==> src/rtl/usb_rx_pkt.sv <==
// rtl/usb_rx_pkt.sv - USB full-speed packet receiver: clock recovery, NRZI/unstuff, PID/CRC checks, payload push
//
// Ports:
//   clk, n_rst            system clock, asynchronous active-low reset
//   dp_in, dm_in          raw USB line pair (asynchronous to clk)
//   buffer_occupancy      current fill level of the downstream RX FIFO
//   flush                 one-cycle pulse when a DATA PID is accepted
//   rx_store_packet_data  one-cycle push strobe, rx_packet_data valid with it
//   rx_packet_data        payload byte (CRC bytes are never pushed)
//   rx_packet             last accepted PID code (0 none .. 7 STALL)
//   rx_token_addr/endp    token fields, updated when a token completes
//   rx_data_ready         one-cycle pulse for an error-free packet
//   rx_transfer_active    high from SYNC detect to end of packet or error
//   rx_error              sticky error flag, cleared by the next SYNC
module usb_rx_pkt #(
    parameter int PHASE_W      = 16,
    parameter int PHASE_INC    = 7864,
    parameter int BUFFER_DEPTH = 64,
    parameter int OCC_W        = $clog2(BUFFER_DEPTH + 1),
    parameter int MAX_PAYLOAD  = 64
) (
    input  logic             clk,
    input  logic             n_rst,
    input  logic             dp_in,
    input  logic             dm_in,
    input  logic [OCC_W-1:0] buffer_occupancy,
    output logic             flush,
    output logic             rx_store_packet_data,
    output logic [7:0]       rx_packet_data,
    output logic [2:0]       rx_packet,
    output logic [6:0]       rx_token_addr,
    output logic [3:0]       rx_token_endp,
    output logic             rx_data_ready,
    output logic             rx_transfer_active,
    output logic             rx_error
);

    localparam int PC_W = $clog2(MAX_PAYLOAD + 1);
    localparam logic [1:0] LS_J   = 2'b10;
    localparam logic [1:0] LS_K   = 2'b01;
    localparam logic [1:0] LS_SE0 = 2'b00;
    localparam logic [1:0] LS_SE1 = 2'b11;
    localparam logic [PHASE_W-1:0] HALF = {1'b1, {(PHASE_W-1){1'b0}}};
    localparam logic [PHASE_W-1:0] INC  = PHASE_W'(PHASE_INC);

    typedef enum logic [2:0] {S_IDLE, S_PID, S_BODY, S_EOP, S_ERR_WAIT} state_t;
    typedef enum logic [1:0] {K_HS, K_TOK, K_DATA} kind_t;

    // Synchronisers reset to J so leaving reset does not look like a line change.
    logic [1:0] dp_sync, dm_sync;
    logic [1:0] line, line_q;
    logic [PHASE_W-1:0] acc;
    logic [PHASE_W:0]   sum;
    logic change, strobe;

    always_ff @(posedge clk or negedge n_rst) begin
        if (!n_rst) begin
            dp_sync <= 2'b11;
            dm_sync <= 2'b00;
            line_q  <= LS_J;
            acc     <= HALF;
        end else begin
            dp_sync <= {dp_sync[0], dp_in};
            dm_sync <= {dm_sync[0], dm_in};
            line_q  <= line;
            acc     <= change ? HALF : sum[PHASE_W-1:0];
        end
    end

    assign line   = {dp_sync[1], dm_sync[1]};
    assign change = (line != line_q);
    assign sum    = {1'b0, acc} + {1'b0, INC};
    // A line transition re-centres the accumulator, so the next carry lands mid-bit.
    assign strobe = !change && sum[PHASE_W];

    state_t state, state_next;
    kind_t  kind, kind_next;
    logic [1:0]  prev_ln, prev_next;
    logic [2:0]  ones, ones_next;
    logic [7:0]  sync_sr, sync_next;
    logic [7:0]  sh, sh_next;
    logic [2:0]  bcnt, bcnt_next;
    logic [4:0]  crc5, crc5_next;
    logic [15:0] crc16, crc16_next;
    logic [7:0]  d0, d0_next, d1, d1_next;
    logic [1:0]  nbytes, nbytes_next;
    logic [PC_W-1:0] push_cnt, push_next;
    logic [1:0]  se0_cnt, se0_next;
    logic [2:0]  j_cnt, j_next;
    logic        seen_se0, seen_next;
    logic        flush_next, store_next, ready_next, active_next, error_next;
    logic [7:0]  data_next;
    logic [2:0]  packet_next;
    logic [6:0]  addr_next;
    logic [3:0]  endp_next;
    logic        fail, bit_val, is_jk, pkt_ok;
    logic [7:0]  byte_val;

    always_ff @(posedge clk or negedge n_rst) begin
        if (!n_rst) begin
            state                <= S_IDLE;
            kind                 <= K_HS;
            prev_ln              <= LS_J;
            ones                 <= 3'd0;
            sync_sr              <= 8'hFF;
            sh                   <= 8'h00;
            bcnt                 <= 3'd0;
            crc5                 <= 5'h1F;
            crc16                <= 16'hFFFF;
            d0                   <= 8'h00;
            d1                   <= 8'h00;
            nbytes               <= 2'd0;
            push_cnt             <= '0;
            se0_cnt              <= 2'd0;
            j_cnt                <= 3'd0;
            seen_se0             <= 1'b0;
            flush                <= 1'b0;
            rx_store_packet_data <= 1'b0;
            rx_packet_data       <= 8'h00;
            rx_packet            <= 3'd0;
            rx_token_addr        <= 7'd0;
            rx_token_endp        <= 4'd0;
            rx_data_ready        <= 1'b0;
            rx_transfer_active   <= 1'b0;
            rx_error             <= 1'b0;
        end else begin
            state                <= state_next;
            kind                 <= kind_next;
            prev_ln              <= prev_next;
            ones                 <= ones_next;
            sync_sr              <= sync_next;
            sh                   <= sh_next;
            bcnt                 <= bcnt_next;
            crc5                 <= crc5_next;
            crc16                <= crc16_next;
            d0                   <= d0_next;
            d1                   <= d1_next;
            nbytes               <= nbytes_next;
            push_cnt             <= push_next;
            se0_cnt              <= se0_next;
            j_cnt                <= j_next;
            seen_se0             <= seen_next;
            flush                <= flush_next;
            rx_store_packet_data <= store_next;
            rx_packet_data       <= data_next;
            rx_packet            <= packet_next;
            rx_token_addr        <= addr_next;
            rx_token_endp        <= endp_next;
            rx_data_ready        <= ready_next;
            rx_transfer_active   <= active_next;
            rx_error             <= error_next;
        end
    end

    always_comb begin
        state_next  = state;
        kind_next   = kind;
        prev_next   = prev_ln;
        ones_next   = ones;
        sync_next   = sync_sr;
        sh_next     = sh;
        bcnt_next   = bcnt;
        crc5_next   = crc5;
        crc16_next  = crc16;
        d0_next     = d0;
        d1_next     = d1;
        nbytes_next = nbytes;
        push_next   = push_cnt;
        se0_next    = se0_cnt;
        j_next      = j_cnt;
        seen_next   = seen_se0;
        flush_next  = 1'b0;
        store_next  = 1'b0;
        ready_next  = 1'b0;
        data_next   = rx_packet_data;
        packet_next = rx_packet;
        addr_next   = rx_token_addr;
        endp_next   = rx_token_endp;
        active_next = rx_transfer_active;
        error_next  = rx_error;
        fail        = 1'b0;
        pkt_ok      = 1'b0;
        is_jk       = (line == LS_J) || (line == LS_K);
        bit_val     = (line == prev_ln);
        byte_val    = {bit_val, sh[7:1]};

        if (strobe) begin
            if (is_jk) prev_next = line;
            unique case (state)
                S_IDLE: begin
                    if (is_jk) begin
                        sync_next = {bit_val, sync_sr[7:1]};
                        // KJKJKJKK arrives LSB-first as 0x80
                        if ({bit_val, sync_sr[7:1]} == 8'h80) begin
                            state_next  = S_PID;
                            active_next = 1'b1;
                            error_next  = 1'b0;
                            ones_next   = 3'd1;   // last SYNC bit counts toward stuffing
                            bcnt_next   = 3'd0;
                            crc5_next   = 5'h1F;
                            crc16_next  = 16'hFFFF;
                            nbytes_next = 2'd0;
                            push_next   = '0;
                        end
                    end
                end
                S_PID, S_BODY: begin
                    if (line == LS_SE1) begin
                        fail = 1'b1;
                    end else if (line == LS_SE0) begin
                        if (state == S_PID) fail = 1'b1;
                        else begin
                            state_next = S_EOP;
                            se0_next   = 2'd1;
                        end
                    end else if (ones == 3'd6) begin
                        if (bit_val) fail = 1'b1;
                        else ones_next = 3'd0;
                    end else begin
                        ones_next = bit_val ? ones + 3'd1 : 3'd0;
                        sh_next   = byte_val;
                        bcnt_next = bcnt + 3'd1;
                        if (state == S_PID) begin
                            if (bcnt == 3'd7) begin
                                state_next = S_BODY;
                                if (byte_val[7:4] != ~byte_val[3:0]) fail = 1'b1;
                                else begin
                                    unique case (byte_val[3:0])
                                        4'h1: begin packet_next = 3'd1; kind_next = K_TOK; end
                                        4'h9: begin packet_next = 3'd2; kind_next = K_TOK; end
                                        4'h3: begin packet_next = 3'd3; kind_next = K_DATA; flush_next = 1'b1; end
                                        4'hB: begin packet_next = 3'd4; kind_next = K_DATA; flush_next = 1'b1; end
                                        4'h2: begin packet_next = 3'd5; kind_next = K_HS; end
                                        4'hA: begin packet_next = 3'd6; kind_next = K_HS; end
                                        4'hE: begin packet_next = 3'd7; kind_next = K_HS; end
                                        default: fail = 1'b1;
                                    endcase
                                end
                            end
                        end else if (kind == K_HS) begin
                            fail = 1'b1;
                        end else begin
                            crc5_next  = {crc5[3:0], 1'b0} ^ ((crc5[4] ^ bit_val) ? 5'h05 : 5'h00);
                            crc16_next = {crc16[14:0], 1'b0} ^ ((crc16[15] ^ bit_val) ? 16'h8005 : 16'h0000);
                            if (bcnt == 3'd7) begin
                                if (kind == K_TOK) begin
                                    if (nbytes == 2'd2) fail = 1'b1;
                                end else if (nbytes == 2'd2) begin
                                    // Oldest byte leaves the delay line; the final two stay behind as CRC.
                                    if (buffer_occupancy >= OCC_W'(BUFFER_DEPTH) ||
                                        push_cnt == PC_W'(MAX_PAYLOAD)) begin
                                        fail = 1'b1;
                                    end else begin
                                        store_next = 1'b1;
                                        data_next  = d1;
                                        push_next  = push_cnt + PC_W'(1);
                                    end
                                end
                                d1_next = d0;
                                d0_next = byte_val;
                                if (nbytes != 2'd2) nbytes_next = nbytes + 2'd1;
                            end
                        end
                    end
                end
                S_EOP: begin
                    if (line == LS_SE0) begin
                        if (se0_cnt == 2'd2) fail = 1'b1;
                        else se0_next = se0_cnt + 2'd1;
                    end else if (line == LS_J) begin
                        unique case (kind)
                            K_HS:    pkt_ok = (nbytes == 2'd0) && (bcnt == 3'd0);
                            K_TOK:   pkt_ok = (nbytes == 2'd2) && (bcnt == 3'd0) && (crc5 == 5'b01100);
                            default: pkt_ok = (nbytes == 2'd2) && (bcnt == 3'd0) && (crc16 == 16'h800D);
                        endcase
                        if (pkt_ok) begin
                            ready_next  = 1'b1;
                            active_next = 1'b0;
                            state_next  = S_IDLE;
                            sync_next   = 8'hFF;
                            if (kind == K_TOK) begin
                                addr_next = d1[6:0];
                                endp_next = {d0[2:0], d1[7]};
                            end
                        end else begin
                            fail = 1'b1;
                        end
                    end else begin
                        fail = 1'b1;
                    end
                end
                S_ERR_WAIT: begin
                    if (line == LS_SE0) begin
                        seen_next = 1'b1;
                        j_next    = 3'd0;
                    end else if (line == LS_J) begin
                        if (seen_se0 || j_cnt == 3'd7) begin
                            state_next = S_IDLE;
                            sync_next  = 8'hFF;
                        end else begin
                            j_next = j_cnt + 3'd1;
                        end
                    end else begin
                        seen_next = 1'b0;
                        j_next    = 3'd0;
                    end
                end
                default: state_next = S_IDLE;
            endcase
        end

        if (fail) begin
            state_next  = S_ERR_WAIT;
            error_next  = 1'b1;
            active_next = 1'b0;
            store_next  = 1'b0;
            j_next      = 3'd0;
            seen_next   = 1'b0;
        end
    end

endmodule

==> config.mk <==
export PLATFORM = ihp-sg13g2
export DESIGN_NAME = usb_rx_pkt
export DESIGN_NICKNAME = d
export VERILOG_FILES = /design/src/rtl/usb_rx_pkt.sv
export SDC_FILE = /design/constraint.sdc
export NUM_CORES = 1
export LEC_CHECK = 0
export BUFFER_PORTS_ARGS = -buffer_cell sg13g2_buf_2
export CAP_MARGIN = 25
export CELL_PAD_IN_SITES_DETAIL_PLACEMENT = 0
export CELL_PAD_IN_SITES_GLOBAL_PLACEMENT = 1
export CORE_MARGIN = 25
export CORE_UTILIZATION = 38
export DETAILED_ROUTE_END_ITERATION = 8
export PLACE_DENSITY = 0.67
export SYNTH_ARGS = -nofsm -noshare
export SYNTH_HDL_FRONTEND = slang
export SYNTH_SLANG_ARGS = --single-unit
export TNS_END_PERCENT = 30
==> constraint.sdc <==
create_clock -name clk -period 1.7 [get_ports clk]
set_input_delay 0.34 -clock clk [delete_from_list [all_inputs] [get_ports clk]]
set_output_delay 0.34 -clock clk [all_outputs]
set_load 0.05 [all_outputs]
==> ihp-sg13g2_excerpts/config.mk <==
# From ihp-sg13g2/config.mk (excerpt)
# A value set with ?= is a default, which the design's own settings replace.
export DONT_USE_CELLS += \
sg13g2_lgcp_1 \
sg13g2_sighold \
sg13g2_slgcp_1 \
sg13g2_dfrbp_2
export CORE_MARGIN ?= 17.5
export PLACE_DENSITY ?= 0.65
export MIN_ROUTING_LAYER    ?= Metal2
export MAX_ROUTING_LAYER    ?= Metal5
==> ihp-sg13g2_excerpts/tech.lef <==
# From ihp-sg13g2/lef/sg13g2_tech.lef (excerpt)
LAYER Metal2
  TYPE ROUTING ;
  DIRECTION VERTICAL ;
  PITCH 0.48 ;
  WIDTH 0.20 ;
END Metal2
LAYER Metal3
  TYPE ROUTING ;
  DIRECTION HORIZONTAL ;
  PITCH 0.42 ;
  WIDTH 0.20 ;
END Metal3
LAYER Metal4
  TYPE ROUTING ;
  DIRECTION VERTICAL ;
  PITCH 0.48 ;
  WIDTH 0.20 ;
END Metal4
LAYER Metal5
  TYPE ROUTING ;
  DIRECTION HORIZONTAL ;
  PITCH 0.42 ;
  WIDTH 0.20 ;
END Metal5
# From ihp-sg13g2/lef/sg13g2_stdcell.lef (excerpt)
SITE CoreSite
  CLASS CORE ;
  SIZE 0.48 BY 3.78 ;
END CoreSite
==> ihp-sg13g2_excerpts/setRC.tcl <==
# From ihp-sg13g2/setRC.tcl (excerpt)
# kohm/um and pF/um, for estimates until the routed wires are extracted.
set_layer_rc -layer Metal2 -resistance 2.53519E-03 -capacitance 1.69121E-04
set_layer_rc -layer Metal3 -resistance 1.54329E-03 -capacitance 1.82832E-04
set_layer_rc -layer Metal4 -resistance 6.31424E-04 -capacitance 1.66454E-04
set_layer_rc -layer Metal5 -resistance 6.84051E-04 -capacitance 8.57431E-05
set_wire_rc -signal -resistance 2.07259E-03 -capacitance 1.73072E-04
set_wire_rc -clock -resistance 2.48603E-03 -capacitance 1.44812E-04
==> ihp-sg13g2_excerpts/cells.lib <==
/* An excerpt, not the whole library; the values are those that the flow read. It holds, for a
   selection of cell families, the type with the most instances after synthesis (run 1). Some cells
   of the worst setup path after layout (run 1) are included. Some of that path's arcs have their
   delay table, with only the index points near the path's slews and loads. Where several tables fit
   an arc's edges, the slowest sets its delay; tables that set no delay on this path are left out.
   Everything else is left out. */
/* ihp-sg13g2/lib/sg13g2_stdcell_typ_1p20V_25C.lib */
library (sg13g2_stdcell_typ_1p20V_25C) {
  delay_model : table_lookup;
  capacitive_load_unit (1,pf);
  leakage_power_unit : "1pW";
  time_unit : "1ns";
  voltage_unit : "1V";
  nom_temperature : 25;
  nom_voltage : 1.2;
  operating_conditions (sg13g2_stdcell_typ_1p20V_25C) {
    process : 1;
    temperature : 25;
    voltage : 1.2;
  }
  lu_table_template (TIMING_DELAY_7x7ds1) {
    variable_1 : input_net_transition;
    variable_2 : total_output_net_capacitance;
  }
  cell (sg13g2_buf_2) {
    area : 9.072;
    pin (X) {
      direction : "output";
      function : "A";
      timing () {
        related_pin : "A";
        timing_sense : positive_unate;
        timing_type : combinational;
        cell_fall (TIMING_DELAY_7x7ds1) {
          index_1 ("0.0966, 0.174");
          index_2 ("0.001, 0.0468");
          values ( \
            "0.0973287, 0.160149", \
            "0.121182, 0.185907" \
          );
        }
      }
    }
    pin (A) {
      direction : "input";
      capacitance : 0.00261926;
    }
  }
  cell (sg13g2_dfrbpq_1) {
    area : 48.9888;
    cell_leakage_power : 510.516;
    pin (Q) {
      direction : "output";
      function : "IQ";
    }
    pin (CLK) {
      direction : "input";
      capacitance : 0.00276968;
    }
    pin (D) {
      direction : "input";
      capacitance : 0.00141962;
    }
    pin (RESET_B) {
      direction : "input";
      capacitance : 0.00508666;
    }
    ff (IQ,IQN) {
      clear : "RESET_B'";
      clocked_on : "CLK";
      next_state : "D";
    }
  }
  cell (sg13g2_dfrbpq_2) {
    area : 50.8032;
    pin (Q) {
      direction : "output";
      function : "IQ";
      timing () {
        related_pin : "CLK";
        timing_sense : non_unate;
        timing_type : rising_edge;
        cell_fall (TIMING_DELAY_7x7ds1) {
          index_1 ("0.0186, 0.0966");
          index_2 ("0.001, 0.0468");
          values ( \
            "0.166796, 0.229169", \
            "0.204373, 0.266674" \
          );
        }
      }
    }
    pin (CLK) {
      direction : "input";
      capacitance : 0.00277906;
    }
    pin (D) {
      direction : "input";
      capacitance : 0.00142328;
    }
    pin (RESET_B) {
      direction : "input";
      capacitance : 0.00513072;
    }
    ff (IQ,IQN) {
      clear : "RESET_B'";
      clocked_on : "CLK";
      next_state : "D";
    }
  }
  cell (sg13g2_nand2_1) {
    area : 7.2576;
    cell_leakage_power : 81.2456;
    pin (Y) {
      direction : "output";
      function : "!(A*B)";
    }
    pin (A) {
      direction : "input";
      capacitance : 0.00288593;
    }
    pin (B) {
      direction : "input";
      capacitance : 0.00297812;
    }
  }
  cell (sg13g2_nand2b_2) {
    area : 14.5152;
    pin (Y) {
      direction : "output";
      function : "!(!A_N*B)";
      timing () {
        related_pin : "A_N";
        timing_sense : positive_unate;
        timing_type : combinational;
        cell_fall (TIMING_DELAY_7x7ds1) {
          index_1 ("0.0186, 0.0966");
          index_2 ("0.001, 0.0468");
          values ( \
            "0.0842136, 0.188233", \
            "0.122387, 0.226631" \
          );
        }
      }
    }
    pin (A_N) {
      direction : "input";
      capacitance : 0.00219968;
    }
    pin (B) {
      direction : "input";
      capacitance : 0.00561566;
    }
  }
  cell (sg13g2_nor4_2) {
    area : 21.7728;
    pin (Y) {
      direction : "output";
      function : "!(A+B+C+D)";
      timing () {
        related_pin : "A";
        timing_sense : negative_unate;
        timing_type : combinational;
        cell_rise (TIMING_DELAY_7x7ds1) {
          index_1 ("0.0186, 0.0966");
          index_2 ("0.001, 0.0468, 0.078");
          values ( \
            "0.111204, 0.386114, 0.570494", \
            "0.13666, 0.41212, 0.597162" \
          );
        }
      }
    }
    pin (A) {
      direction : "input";
      capacitance : 0.00575888;
    }
    pin (B) {
      direction : "input";
      capacitance : 0.00571716;
    }
    pin (C) {
      direction : "input";
      capacitance : 0.00567206;
    }
    pin (D) {
      direction : "input";
      capacitance : 0.00553397;
    }
  }
  cell (sg13g2_o21ai_1) {
    area : 9.072;
    cell_leakage_power : 126.64;
    pin (Y) {
      direction : "output";
      function : "!((A1+A2)*B1)";
      timing () {
        related_pin : "B1";
        timing_sense : negative_unate;
        timing_type : combinational;
        when : "(!A1 * A2)";
        cell_fall (TIMING_DELAY_7x7ds1) {
          index_1 ("0.0186, 0.0966, 0.174");
          index_2 ("0.001, 0.0234");
          values ( \
            "0.0305325, 0.125421", \
            "0.0513187, 0.164905", \
            "0.0623565, 0.198658" \
          );
        }
      }
    }
    pin (A1) {
      direction : "input";
      capacitance : 0.00337155;
    }
    pin (A2) {
      direction : "input";
      capacitance : 0.0033406;
    }
    pin (B1) {
      direction : "input";
      capacitance : 0.00320963;
    }
  }
  cell (sg13g2_xor2_1) {
    area : 14.5152;
    pin (X) {
      direction : "output";
      function : "(A^B)";
      timing () {
        related_pin : "B";
        timing_sense : positive_unate;
        timing_type : combinational;
        when : "!A";
        cell_fall (TIMING_DELAY_7x7ds1) {
          index_1 ("0.0186, 0.0966, 0.174");
          index_2 ("0.001, 0.0234");
          values ( \
            "0.0809645, 0.141876", \
            "0.112178, 0.174534", \
            "0.133433, 0.197358" \
          );
        }
      }
    }
    pin (A) {
      direction : "input";
      capacitance : 0.00574527;
    }
    pin (B) {
      direction : "input";
      capacitance : 0.00513561;
    }
  }
}
==> After elaboration in Yosys (flattened, before gate mapping) <==
Cells that the tools add are included.
{ "word_totals": {"reg_bits": 130, "in_bits": 11, "output_inout_bits": 27, "word_cells": 326} }
{ "op_classes": {"addsub": 7, "n_lt_le_gt_ge": 1, "eq_ne": 65, "muxes": 162, "bitwise": 13, "reduce_logical": 49} }
{ "op_table": {"columns": ["op", "n"], "rows": [
  ["2-to-1 mux 16 bit", 9],
  ["2-to-1 mux 3 bit", 33],
  ["2-to-1 mux 7 bit", 11],
  ["2-to-1 mux 1 bit", 67],
  ["2-to-1 mux 8 bit", 7],
  ["inequality test 2 bit (second input constant)", 22],
  ["AND reduction 9 bit", 4],
  ["2-to-1 mux 5 bit", 7],
  ["one-hot mux 16 bit (2 select lines)", 1],
  ["inequality test 3 bit (second input constant)", 10],
  ["2-to-1 mux 2 bit", 14],
  ["AND reduction 7 bit", 4],
  ["one-hot mux 8 bit (3 select lines)", 1],
  ["AND reduction 11 bit", 2],
  ["one-hot mux 3 bit (7 select lines)", 1],
  ["inequality test 4 bit (second input constant)", 5],
  ["adder 16 x 13 -> 17 bit (second input constant)", 1],
  ["== test 16 bit (second input constant)", 1],
  ["== test 4 bit (second input constant)", 4],
  ["bitwise XOR 16 bit", 1],
  ["one-hot mux 7 bit (2 select lines)", 1],
  ["AND reduction 14 bit", 1],
  ["nonzero test 2 bit", 7],
  ["AND reduction 13 bit", 1],
  ["44 further kinds", 82]
]} }

==> Logic depth before layout (Yosys ltp) <==
Gate-level depths: netlist (run 1).
{ "depth": {"word_depth": 15, "mapped_depth": 11, "depth_no_buf": 7} }

==> Worst setup path before layout (run 1) <==
No wires, ideal clock.
{ "synth_path": {"kind": "flip-flop to flip-flop", "from": "register acc[3]", "to": "register crc16[0]", "setup_ns": 0.117, "arrival_ns": 1.352, "t_required_ns": 1.583, "path_slack_ns": 0.231, "path_stages_with_launch": 12, "path_buffers": 5, "period_less_slack_ns": 1.469, "path_cell_list": "dfrbpq_1 or3_2 a21o_1 buf_2 a21o_1 buf_2 nand4_1 buf_4 nand2b_1 buf_2 buf_2 a21o_1"} }
{ "synth_via": {"elab_chain_cells": 3} }
{ "synth_lines": {"columns": ["element", "line_no", "text"], "rows": [
  ["start: declaration", "52", "logic [PHASE_W-1:0] acc;"],
  ["start signal: assignment", "66", "acc <= change ? HALF : sum[PHASE_W-1:0];"],
  ["adder 16 x 13 -> 17 bit", "72", "assign sum = {1'b0, acc} + {1'b0, INC};"],
  ["logical AND 1 bit", "74", "assign strobe = !change && sum[PHASE_W];"],
  ["AND reduction 9 bit (no source line)", null, null],
  ["end signal: assignment", "135", "crc16 <= crc16_next;"],
  ["end: declaration", "84", "logic [15:0] crc16, crc16_next;"]
]} }
No other way between the ends.
A chain may end at the register's enable or synchronous reset.

==> Worst setup path in the final report (run 1) <==
{ "layout_path": {"from": "register dp_sync[1]", "to": "register push_cnt[2]"} }
{ "layout_via": {"elab_chain_cells": 4, "elab_cells_between_ends": 15, "classes_between": "10 x eq/ne; 5 x reduce/logical"} }
{ "layout_lines": {"columns": ["element", "line_no", "text"], "rows": [
  ["start: declaration", "50", "logic [1:0] dp_sync, dm_sync;"],
  ["start signal: assignment", "63", "dp_sync <= {dp_sync[0], dp_in};"],
  ["== test 2 bit (tied with other cells)", "184", "bit_val = (line == prev_ln);"],
  ["== test 8 bit (tied with other cells)", "194", "if ({bit_val, sync_sr[7:1]} == 8'h80) begin"],
  ["inequality test 2 bit (no source line) or logical AND 1 bit (tied branches)", null, null],
  ["AND reduction 13 bit (no source line) (*)", null, null],
  ["end signal: assignment", "139", "push_cnt <= push_next;"],
  ["end: declaration", "87", "logic [PC_W-1:0] push_cnt, push_next;"]
]} }
Every way passes the cells marked *; elsewhere a longest branch is shown, timed or not.

==> Cells and area after synthesis (run 1), for the excerpt's cell types <==
{ "synth_cells_by_type": {"columns": ["cell", "n", "area_um2"], "rows": [
  ["dfrbpq_1", 125, 6123.6],
  ["nand2_1", 89, 645.9],
  ["o21ai_1", 85, 771.1],
  ["buf_2", 16, 145.2],
  ["xor2_1", 11, 159.7],
  ["nor4_2", 4, 87.1],
  ["types not in the excerpt (29)", 298, 3162.4],
  ["all cells", 628, 11095.0]
]} }

==> Slew, load and delay along the final worst setup path (run 1) <==
With extracted wires. A load is pins plus wire; the timer also models wire resistance, so a delay can differ from the table's value at that load.
{ "layout_path_start": {"kind": "flip-flop to flip-flop", "launch_clock_arrival_ns": 0.3626} }
{ "layout_arcs": {"columns": ["cell", "arc", "edge_in_out", "input_wire_delay_ns", "input_slew_ns", "output_load_pF", "arc_delay_ns", "out_arrival_ns"], "rows": [
  ["dfrbpq_2", "CLK -> Q", "rise -> fall", 0.0000, 0.0223, 0.0307, 0.2088, 0.5714],
  ["xor2_1", "B -> X", "fall -> fall", 0.0004, 0.0595, 0.0104, 0.1232, 0.6950],
  ["nor4_2", "A -> Y", "fall -> rise", 0.0000, 0.0839, 0.0155, 0.2197, 0.9147],
  ["and2_2", "A -> X", "rise -> rise", 0.0003, 0.1880, 0.0111, 0.1657, 1.0807],
  ["nand4_1", "D -> Y", "rise -> fall", 0.0001, 0.0460, 0.0080, 0.1478, 1.2287],
  ["buf_2", "A -> X", "fall -> fall", 0.0001, 0.1314, 0.0215, 0.1364, 1.3651],
  ["nand2b_2", "A_N -> Y", "fall -> fall", 0.0002, 0.0474, 0.0129, 0.1253, 1.4907],
  ["buf_4", "A -> X", "fall -> fall", 0.0002, 0.0637, 0.0356, 0.1082, 1.5991],
  ["buf_4", "A -> X", "fall -> fall", 0.0003, 0.0416, 0.0393, 0.0998, 1.6991],
  ["o21ai_1", "A1 -> Y", "fall -> rise", 0.0007, 0.0439, 0.0058, 0.1096, 1.8094],
  ["o21ai_1", "B1 -> Y", "rise -> fall", 0.0000, 0.0948, 0.0045, 0.0686, 1.8781]
]} }
{ "layout_path_end": {"arrival_ns": 1.8782, "t_required_ns": 1.9410, "path_slack_ns": 0.0628} }

==> results of run 1 <==
==> layout make-up <==
cell class              instances  area [sq um]  share of cell area [%]
clock buffers                  49          1500                    11.2
clock inverters                 3          16.3                   0.122
inverters                      16          87.1                   0.651
multi-input cells             444          4510                    33.7
flip-flops and latches        125          6130                    45.8
repair buffers                127          1140                    8.49
==> cells by family (layout without fill, tap and decap cells) <==
family | Yosys count | count (layout) | synth area share [%]
xor gates and xnor gates | 22 | 22 | 2.88
AOI/OAI and AO/OA | 135 | 135 | 11.9
DFF | 125 | 125 | 55.2
muxes | 35 | 35 | 5.72
buffers and inverters | 59 | 195 | 4.42
and+or+nand+nor | 252 | 252 | 19.9
==> cells in the mapped netlist, drive strengths merged (8+ instances only) <==
master  number
a21o        10
a21oi       30
a221oi       8
and2        15
buf         43
dfrbpq     125
inv         16
mux2        35
nand2       89
nand2b      17
nand3       19
nand4       11
nor2        43
nor2b        9
nor3        16
nor4        10
o21ai       85
or2          8
xnor2       11
xor2        11
==> state kept, by name, indices dropped and copies added, names as in the netlist, 3 cells and up <==
| signal | flops |
|---|---|
| sh | 7 |
| j_cnt | 3 |
| crc16 | 16 |
| bcnt | 3 |
| rx_token_addr | 7 |
| d1 | 8 |
| push_cnt | 7 |
| rx_packet | 3 |
| state | 3 |
| rx_token_endp | 4 |
| d0 | 8 |
| sync_sr | 7 |
| ones | 3 |
| rx_packet_data | 8 |
| crc5 | 5 |
| acc | 13 |
==> path summary, 6_finish.rpt <==
path / start / end / depth (start not counted)
setup reg to reg: dp_sync[1] / push_cnt[2] / 10
hold / removal: dm_in / dm_sync[0] / 1
min in group asynchronous: n_rst / push_cnt[3] / 1
setup / recovery: dp_sync[1] / push_cnt[2] / 10
hold reg to reg: dm_sync[0] / dm_sync[1] / 0
max in group asynchronous: n_rst / rx_token_addr[3] / 3
==> metrics by stage <==
| stage | utilization [%] | setup TNS, ns | power, mW |
|---|---|---|---|
| after CTS | 46.8 | 0 | 8.17 |
| after global placement | 41.4 | 0 | 4.25 |
| final | 47.2 | 0 | 8.12 |
| after floorplan | - | 0 | 4.18 |
| after global routing | 47.2 | -0.381 | 8.35 |
| after detailed placement | 41.4 | -0.0824 | 4.26 |
==> report_power, final <==
part / internal (mW) / switching, mW
Sequential: 4.02 / 0.0227
Combinational: 0.0691 / 0.122
Clock: 2.79 / 1.09
Total: 6.88 / 1.24
==> routing by layer <==
layer | track usage [%] | up-vias | share of wire [%]
Metal5 | 0 | - | 0
Metal4 | 0.0363 | 0 | 2.1
Metal2 | 13.8 | 2284 | 54
Metal3 | 9.01 | 84 | 44
Metal1 | - | 2537 | -
==> what timing repair did <==
item / 4_1_cts / 5_1_grt
pin swaps: 0 / 9
setup buffers: 0 / 10
resized for setup: 1 / 8
endpoints found under the setup margin: 7 / 59
==> reports/summary.txt, run 1 <==
Status - finished, violations left
Failing checks - fanout limit
Relative slew slack - 88.8%
Crit Path Max Fanout - 7
Metal2 Wirelength - 10700 um
CTS max path bufs - 3
Final HPWL DP - 14200 um
Initial core utilization - 39.1%
Port bufs - 31
Worst-margin pin slew - 0.281 ns
GR Util All Layers - 5.58%
Worst hold slack - 0.0647 ns
Synth area leaders - dfrbpq_1 55%, o21ai_1 7.0%, nand2_1 5.8%
Routed wl Metal3 - 8820 um
DR DRC count - 0
Avg Cell Area, Syn - 17.7 sq um
Initial drt markers - 241
Cell Area, Placed - 11700 sq um
Die X - 221 um
GRT overflow - 0
Min Tclk post-route - 1.64 ns
Die Y - 221 um
Max-fanout violation count - 1
Most frequent cells in the layout - 123 x dfrbpq_1, 88 x nand2_1, 85 x o21ai_1
Slew Limit Fails - 0
Design area - 13400 sq um
Crit-path cells - xor2_1, nor4_2, and2_2, nand4_1, buf_2, nand2b_2, buf_4, buf_4, o21ai_1, o21ai_1
CORE AREA - 28300 sq um
Yosys reg bits - 125
First-pass GRT wire length - 31900 um
Initial antenna violation count - 0
Leakage - 1020 nW
I/O pins - 38
Critical Path AT - 1.88 ns
Clk Latency, worst-skew pair - 0.37 ns
Sequential fraction of the synthesis area - 55.2%
Placed cell count - 702
Metal4 wire length - 412 um
Crit path launch type - register
Fin. Hold Viols - 0
DR vias/cell - 6.42
CP max-delay cell - nor4_2
Most common cell after layout, fill and taps aside - dfrbpq_1
Number of fill cells - 1647
Post-synth net total - 639
Synthesized instance count - 628
Main synth FF type - dfrbpq_1
CTS Sinks - 125
Tap Count - 0
Area Growth Syn to Fin - 20.6%
Setup violators final - 0
DRT Pass-1 Iters - 4
H-tree depth - 5
Area leader, netlist - dfrbpq_1
Worst Path Required - 1.94 ns
Placer Congestion - 0.515
Num rows - 44
Max Fclk - 611 MHz
Worst slack, placed - -0.0357 ns
Die area - 48800 sq um
Pwr dens - 607 nW/um^2
Pin count of the biggest net entering global routing - 17
Nets@finish - 774
Worst path bufs/invs - 3
CP max stage delay - 0.22 ns
Crit-path leading delay family - simple AND/OR/NAND/NOR gates
Vias - 4905
Antenna diode count - 0
Hold buffers post-CTS - 0
Drt wl/cell - 26.1 um
Max-capacitance violation count - 0
Final Cycle Share - 96.3%
Library cells used by synthesis - 35
Share of cells above drive strength 1 - 15.7%
Yosys Warn Count - 1
Vias in the first global route - 5054
Worst setup EP type - register
Crit path kind - reg -> reg
Setup Skew - 0.00608 ns
RSZ-0062 raised after global routing - yes
Final worst slack - 0.0628 ns
Routed Antenna Nets - 0
TritonCTS clock tree - built
Synth top area share - 55.2%
Mapped cell area - 11100 sq um
Max VDD drop - 17.2 mV
Final Non-Filler Cells - 764
CTS root buffer - buf_8
CTS buffer count - 49
Clock-pin slew on the worst setup and hold paths - 0.02 ns
R2R Setup Slk - 0.06 ns
Hold Path Class - in -> reg
Detailed-route wire length - 19900 um
No activity file was read; power rests on OpenSTA's default activity.
==> run 2: changes to the inputs <==
--- a/config.mk
+++ b/config.mk
@@ -5,6 +5,7 @@
 export SDC_FILE = /design/constraint.sdc
 export NUM_CORES = 1
 export LEC_CHECK = 0
+export ABC_AREA = 1
 export BUFFER_PORTS_ARGS = -buffer_cell sg13g2_buf_2
 export CAP_MARGIN = 25
 export CELL_PAD_IN_SITES_DETAIL_PLACEMENT = 0
@@ -12,7 +13,7 @@
 export CORE_MARGIN = 25
 export CORE_UTILIZATION = 38
 export DETAILED_ROUTE_END_ITERATION = 8
-export PLACE_DENSITY = 0.67
+export PLACE_DENSITY = 0.69
 export SYNTH_ARGS = -nofsm -noshare
 export SYNTH_HDL_FRONTEND = slang
 export SYNTH_SLANG_ARGS = --single-unit
==> reports/summary.txt, run 2 <==
Status - finished, violations left
Failing checks - fanout limit
Clock-pin slew on the worst setup and hold paths - 0.02 ns (about the same)
Max reg flops - 16 (unchanged)
Routed Antenna Nets - 0 (unchanged)
Share of cells above drive strength 1 - 18.8% (+3.1 points)
Die Y - 218 um (-1.1%)
Most frequent cells after synthesis - 179 x nand2_1, 125 x dfrbpq_1, 91 x o21ai_1
Fin. Hold Viols - 0 (unchanged)
Max-fanout violation count - 1 (unchanged)
Sequential fraction of the synthesis area - 56.8% (+1.6 points)
Main synth FF type - dfrbpq_1
Pwr dens - 600 nW/um^2 (-1.2%)
Top reg by flops - crc16
Area leader, netlist - dfrbpq_1
Worst setup EP type - register
Port bufs - 31 (unchanged)
Hold Path Class - in -> reg
Most frequent cells in the layout - 154 x nand2_1, 123 x dfrbpq_1, 91 x o21ai_1
Fin util - 48.2% (+0.99 points)
Pin count of the biggest net entering global routing - 17 (unchanged)
Worst slack, placed - -0.0167 ns (+0.0191 ns)
DRT Pass-1 Iters - 4 (unchanged)
CTS max path bufs - 3 (unchanged)
Max-capacitance violation count - 0 (unchanged)
Yosys reg bits - 125 (unchanged)
Final Cycle Share - 98.6% (+2.3 points)
Most frequent cell after synthesis - nand2_1
RSZ-0062 raised after global routing - yes
Num rows - 44 (unchanged)
Critical Path AT - 1.91 ns (+0.03 ns)
Vias in the first global route - 5078 (+0.47%)
Most common cell after layout, fill and taps aside - nand2_1
Largest registers - crc16 (16), acc (13)
Max VDD drop - 14.8 mV (-14%)
H-tree depth - 5 (unchanged)
Min Tclk post-route - 1.68 ns (+0.0396 ns)
Clk Latency, worst-skew pair - 0.37 ns (about the same)
Die area - 47700 sq um (-2.2%)
DR vias/cell - 5.70 (-11%)
Worst Path Required - 1.93 ns (about the same)
Nets@finish - 872 (+13%)
CTS buffer count - 49 (unchanged)
Final worst slack - 0.0232 ns (-0.0396 ns)
Crit path launch type - register
Detailed-route wire length - 18700 um (-6.3%)
Max Fclk - 596 MHz (-2.4%)
Mapped cell area - 10800 sq um (-2.8%)
Avg Cell Area, Syn - 15.5 sq um (-12%)
Yosys Warn Count - 1 (unchanged)
Setup violators final - 0 (unchanged)
Setup Skew - 0.0154 ns (+0.00935 ns)
Antenna diode count - 0 (unchanged)
Hold buffers post-CTS - 0 (unchanged)
CTS Sinks - 125 (unchanged)
Final HPWL DP - 13600 um (-4.4%)
Drt wl/cell - 21.6 um (-17%)
Leakage - 983 nW (-3.7%)
TritonCTS clock tree - built
Relative slew slack - 89.1% (+0.27 points)
Synth area leaders - dfrbpq_1 57%, nand2_1 12%, o21ai_1 7.7%
Worst-margin pin slew - 0.274 ns (-0.00678 ns)
Initial antenna violation count - 0 (unchanged)
Synth top area share - 56.8% (+1.6 points)
Tap Count - 0 (unchanged)
GR Util All Layers - 5.37% (-0.20 points)
Initial core utilization - 38.6% (-0.56 points)
I/O pins - 38 (unchanged)
Slew Limit Fails - 0 (unchanged)
Placer Congestion - 0.508 (-1.4%)
Area Growth Syn to Fin - 24.9%
Post-synth net total - 708 (+11%)
Crit path kind - reg -> reg
Library cells used by synthesis - 30 (-14%)
CORE AREA - 27900 sq um (-1.4%)
First-pass GRT wire length - 30400 um (-4.5%)
GRT overflow - 0 (unchanged)
Synthesized instance count - 697 (+11%)
Vias - 4915 (+0.20%)
Die X - 218 um (-1.1%)
Crit Path Max Fanout - 5 (-2)
CTS root buffer - buf_8
Initial drt markers - 140 (-42%)
DR DRC count - 0 (unchanged)
==> run 2: per-layer routing <==
metal / vias up / share of wire [%] / wire [um] / global-route usage [%]
Metal1: 2665 / - / - / -
Metal2: 2213 / 56 / 10400 / 13.2
Metal3: 37 / 43 / 8030 / 8.68
Metal4: 0 / 1.0 / 186 / 0.0552
Metal5: - / 0 / 0 / 0
==> run 2: worst paths after layout <==
path                             from          to  depth (start not counted)  slack (ns)
min                             dm_in  dm_sync[0]                          1        0.07
max reg2reg                    acc[3]    crc16[4]                         16        0.02
min in group asynchronous       n_rst    j_cnt[0]                          2        0.34
max                            acc[3]    crc16[4]                         16        0.02
max in group asynchronous       n_rst    crc16[8]                          3        0.93
min reg2reg                dp_sync[0]  dp_sync[1]                          0        0.19
==> run 2: final cells by class <==
cell class	count	area, sq um
clock inverters	3	16.3
flip-flops and latches	125	6130
fillers	1654	14500
repair buffers	141	1290
inverters	87	481
clock buffers	49	1500
multi-input cells	457	4050
==> run 2: metrics by stage <==
step | hold slack, ns | TNS (ns) | instances | cell area (sq um) | power (mW)
6_report | 0.0705 | 0 | 862 | 13500 | 8.07
5_1_grt | 0.0462 | -2.09 | 862 | 13500 | 8.32
4_1_cts | 0.0451 | 0 | 839 | 13000 | 8.11
3_5_place_dp | 0.186 | -0.0638 | 783 | 11500 | 4.22
3_3_place_gp | 0.185 | 0 | 783 | 11500 | 4.22
2_1_floorplan | 0.184 | 0 | 697 | 10800 | 4.14
==> run 2: cell families after synthesis <==
group | synth area share (%)
flip-flops | 56.8
XOR/XNOR | 1.48
multiplexers | 0.337
AND/OR/NAND/NOR | 23.5
buffers and inverters | 6.98
AO/OA/AOI/OAI | 10.9
==> run 2: timing repair <==
| item | in CTS | in global routing |
|---|---|---|
| setup buffers | 4 | 23 |
| pin swaps | 1 | 27 |
| endpoints found under the setup margin | 25 | 91 |
| resized for setup | 0 | 52 |
==> run 2: critical path, cell delays in order (launching register included) <==
cell,delay (ns)
dfrbpq_2,0.19
inv_2,0.03
nand3b_1,0.06
nand2_2,0.06
nand2_2,0.05
nand2_2,0.06
nand3_1,0.06
nor2_2,0.05
nand2b_2,0.04
nand2_2,0.06
nor2b_2,0.12
o21ai_1,0.14
nor3_2,0.14
nand2_2,0.18
buf_8,0.13
buf_1,0.08
o21ai_1,0.09
==> run 2: power by group <==
part / switching (mW) / internal [mW]
clock: 1.09 / 2.79
sequential: 0.0147 / 4.03
combinational: 0.102 / 0.0514
total: 1.20 / 6.87
==> run 3: changes to the inputs <==
==> constraint.sdc (replaced) <==
create_clock -name clk -period 2 [get_ports clk]
set_input_delay 0.4 -clock clk [delete_from_list [all_inputs] [get_ports clk]]
set_output_delay 0.4 -clock clk [all_outputs]
set_load 0.05 [all_outputs]
==> reports/summary.txt, run 3 (same netlist as run 2, synthesis figures left out) <==
Top reg by flops - crc16
Max VDD drop - 29.0 mV (+96%)
CORE AREA - 27900 sq um (unchanged)
RSZ-0062 raised after global routing - no
Setup Skew - 0.00704 ns (-0.00839 ns)
Vias - 4781 (-2.7%)
DR DRC count - 0 (unchanged)
Max reg flops - 16 (unchanged)
Leakage - 1020 nW (+3.4%)
Status - finished, violations left
Hold_sp - dm_in
Crit path launch type - register
CTS root buffer - buf_8
Vias in the first global route - 4936 (-2.8%)
Setup tns final - 0 ns (unchanged)
Crit path kind - reg -> reg
Hold Path Class - in -> reg
Worst Path Required - 2.24 ns (+0.31 ns)
Routed Antenna Nets - 0 (unchanged)
First-pass GRT wire length - 29800 um (-2.1%)
Nets@finish - 835 (-4.2%)
Most common cell after layout, fill and taps aside - nand2_1
CTS Sinks - 125 (unchanged)
Relative slew slack - 87.1% (-2.0 points)
CTS buffer count - 49 (unchanged)
GRT overflow - 0 (unchanged)
Max Fclk - 557 MHz (-6.6%)
Worst flop-to-flop path startpoint - acc[3]
GR Util All Layers - 5.29% (-0.087 points)
Initial antenna violation count - 0 (unchanged)
Most frequent cells in the layout - 179 x nand2_1, 125 x dfrbpq_1, 91 x o21ai_1
Num rows - 44 (unchanged)
Final HPWL DP - 13400 um (-1.6%)
Max-capacitance violation count - 0 (unchanged)
Share of cells above drive strength 1 - 12.8% (-5.9 points)
Final Cycle Share - 89.8% (-8.8 points)
Detailed-route wire length - 18100 um (-3.1%)
Tap Count - 0 (unchanged)
Largest registers - crc16 (16), acc (13)
Critical Path AT - 2.03 ns (+0.12 ns)
Failing checks - fanout limit
DRT Pass-1 Iters - 4 (unchanged)
Area Growth Syn to Fin - 19.4%
Clock-pin slew on the worst setup and hold paths - 0.02 ns (about the same)
Initial core utilization - 38.6% (unchanged)
Worst-margin pin slew - 0.324 ns (+0.0500 ns)
Initial drt markers - 224 (+60%)
Setup violators final - 0 (unchanged)
Reg2reg path depth - 18 (+2)
Pwr dens - 533 nW/um^2 (-11%)
Antenna diode count - 0 (unchanged)
Crit Reg-Reg Endpoint - crc16[6]
Die area - 47700 sq um (unchanged)
Hold Path Depth - 1 (unchanged)
Placer Congestion - 0.509 (+0.24%)
Max-fanout violation count - 1 (unchanged)
Pin count of the biggest net entering global routing - 17 (unchanged)
Port bufs - 31 (unchanged)
CTS max path bufs - 3 (unchanged)
TritonCTS clock tree - built
Clk Latency, worst-skew pair - 0.37 ns (about the same)
Die X - 218 um (unchanged)
Drt wl/cell - 21.9 um (+1.3%)
Crit Path Max Fanout - 6 (+1)
DR vias/cell - 5.80 (+1.6%)
Placed cell count - 766 (-2.2%)
I/O pins - 38 (unchanged)
Die Y - 218 um (unchanged)
R2R Setup Slk - 0.20 ns (+0.18 ns)
Worst setup EP type - register
H-tree depth - 5 (unchanged)
Final Non-Filler Cells - 825 (-4.3%)
Fin. Hold Viols - 0 (unchanged)
Min Tclk post-route - 1.80 ns (+0.119 ns)
Slew Limit Fails - 0 (unchanged)
Hold EP - dm_sync[0]
==> run 3: worst max-delay path, stage by stage, from the launching register on <==
cell and delay [ns]:
dfrbpq_1 0.19, inv_2 0.04, nand3b_1 0.13, nand2_2 0.06, nand2_2 0.07, nand2_2 0.05, nand3_1 0.13, nor2_2 0.10
nand2b_2 0.08, nand2_2 0.05, nor2b_2 0.08, o21ai_1 0.07, buf_4 0.13, nor3_2 0.04, nand2_2 0.07, buf_1 0.12
buf_1 0.14, nand2_1 0.07, o21ai_1 0.04
==> run 3: stage by stage <==
| step | hold WS, ns | area (sq um) | power, mW | utilization (%) | setup WS, ns |
|---|---|---|---|---|---|
| after floorplan | 0.184 | 10800 | 3.52 | - | 0.443 |
| after global placement | 0.186 | 11300 | 3.58 | 40.4 | 0.131 |
| after detailed placement | 0.184 | 11300 | 3.58 | 40.4 | 0.0673 |
| after CTS | 0.0884 | 12800 | 6.90 | 45.8 | 0.0379 |
| after global routing | 0.0842 | 12900 | 7.06 | 46.1 | 0.00776 |
| final | 0.123 | 12900 | 6.86 | 46.1 | 0.204 |
==> run 3: final cells by class <==
| type | instances | area (sq um) |
|---|---|---|
| Inverter | 87 | 477 |
| Multi-Input combinational cell | 457 | 3910 |
| Fill cell | 1663 | 15100 |
| Sequential cell | 125 | 6120 |
| Timing Repair Buffer | 104 | 846 |
| Clock inverter | 3 | 16.3 |
| Clock buffer | 49 | 1500 |
==> run 3: repair_timing <==
action                     CTS  global route
setup buffers                0             7
setup endpoints to repair    0            56
hold buffers                 0             0
resized for setup            0             3
==> run 3: where the power goes <==
| group | switching [mW] | internal (mW) |
|---|---|---|
| registers | 0.0136 | 3.42 |
| logic | 0.0840 | 0.0403 |
| clock network | 0.930 | 2.37 |
==> run 3: worst max path at each step <==
stage           start        end  depth (start not counted)
6_report       acc[3]   crc16[6]                         18
5_1_grt        acc[3]   crc16[3]                         18
4_1_cts        acc[3]   crc16[0]                         16
3_5_place_dp   acc[3]   crc16[0]                         16
3_3_place_gp   acc[3]  crc16[15]                         17
2_1_floorplan  acc[3]  crc16[10]                         17
==> run 3: layer usage <==
| metal | wire [um] | GRT usage, % | part of all wire (%) |
|---|---|---|---|
| Metal2 | 10100 | 13.5 | 56 |
| Metal3 | 7710 | 8.21 | 43 |
| Metal4 | 298 | 0.0276 | 1.6 |
| Metal5 | 18 | 0 | 0.10 |
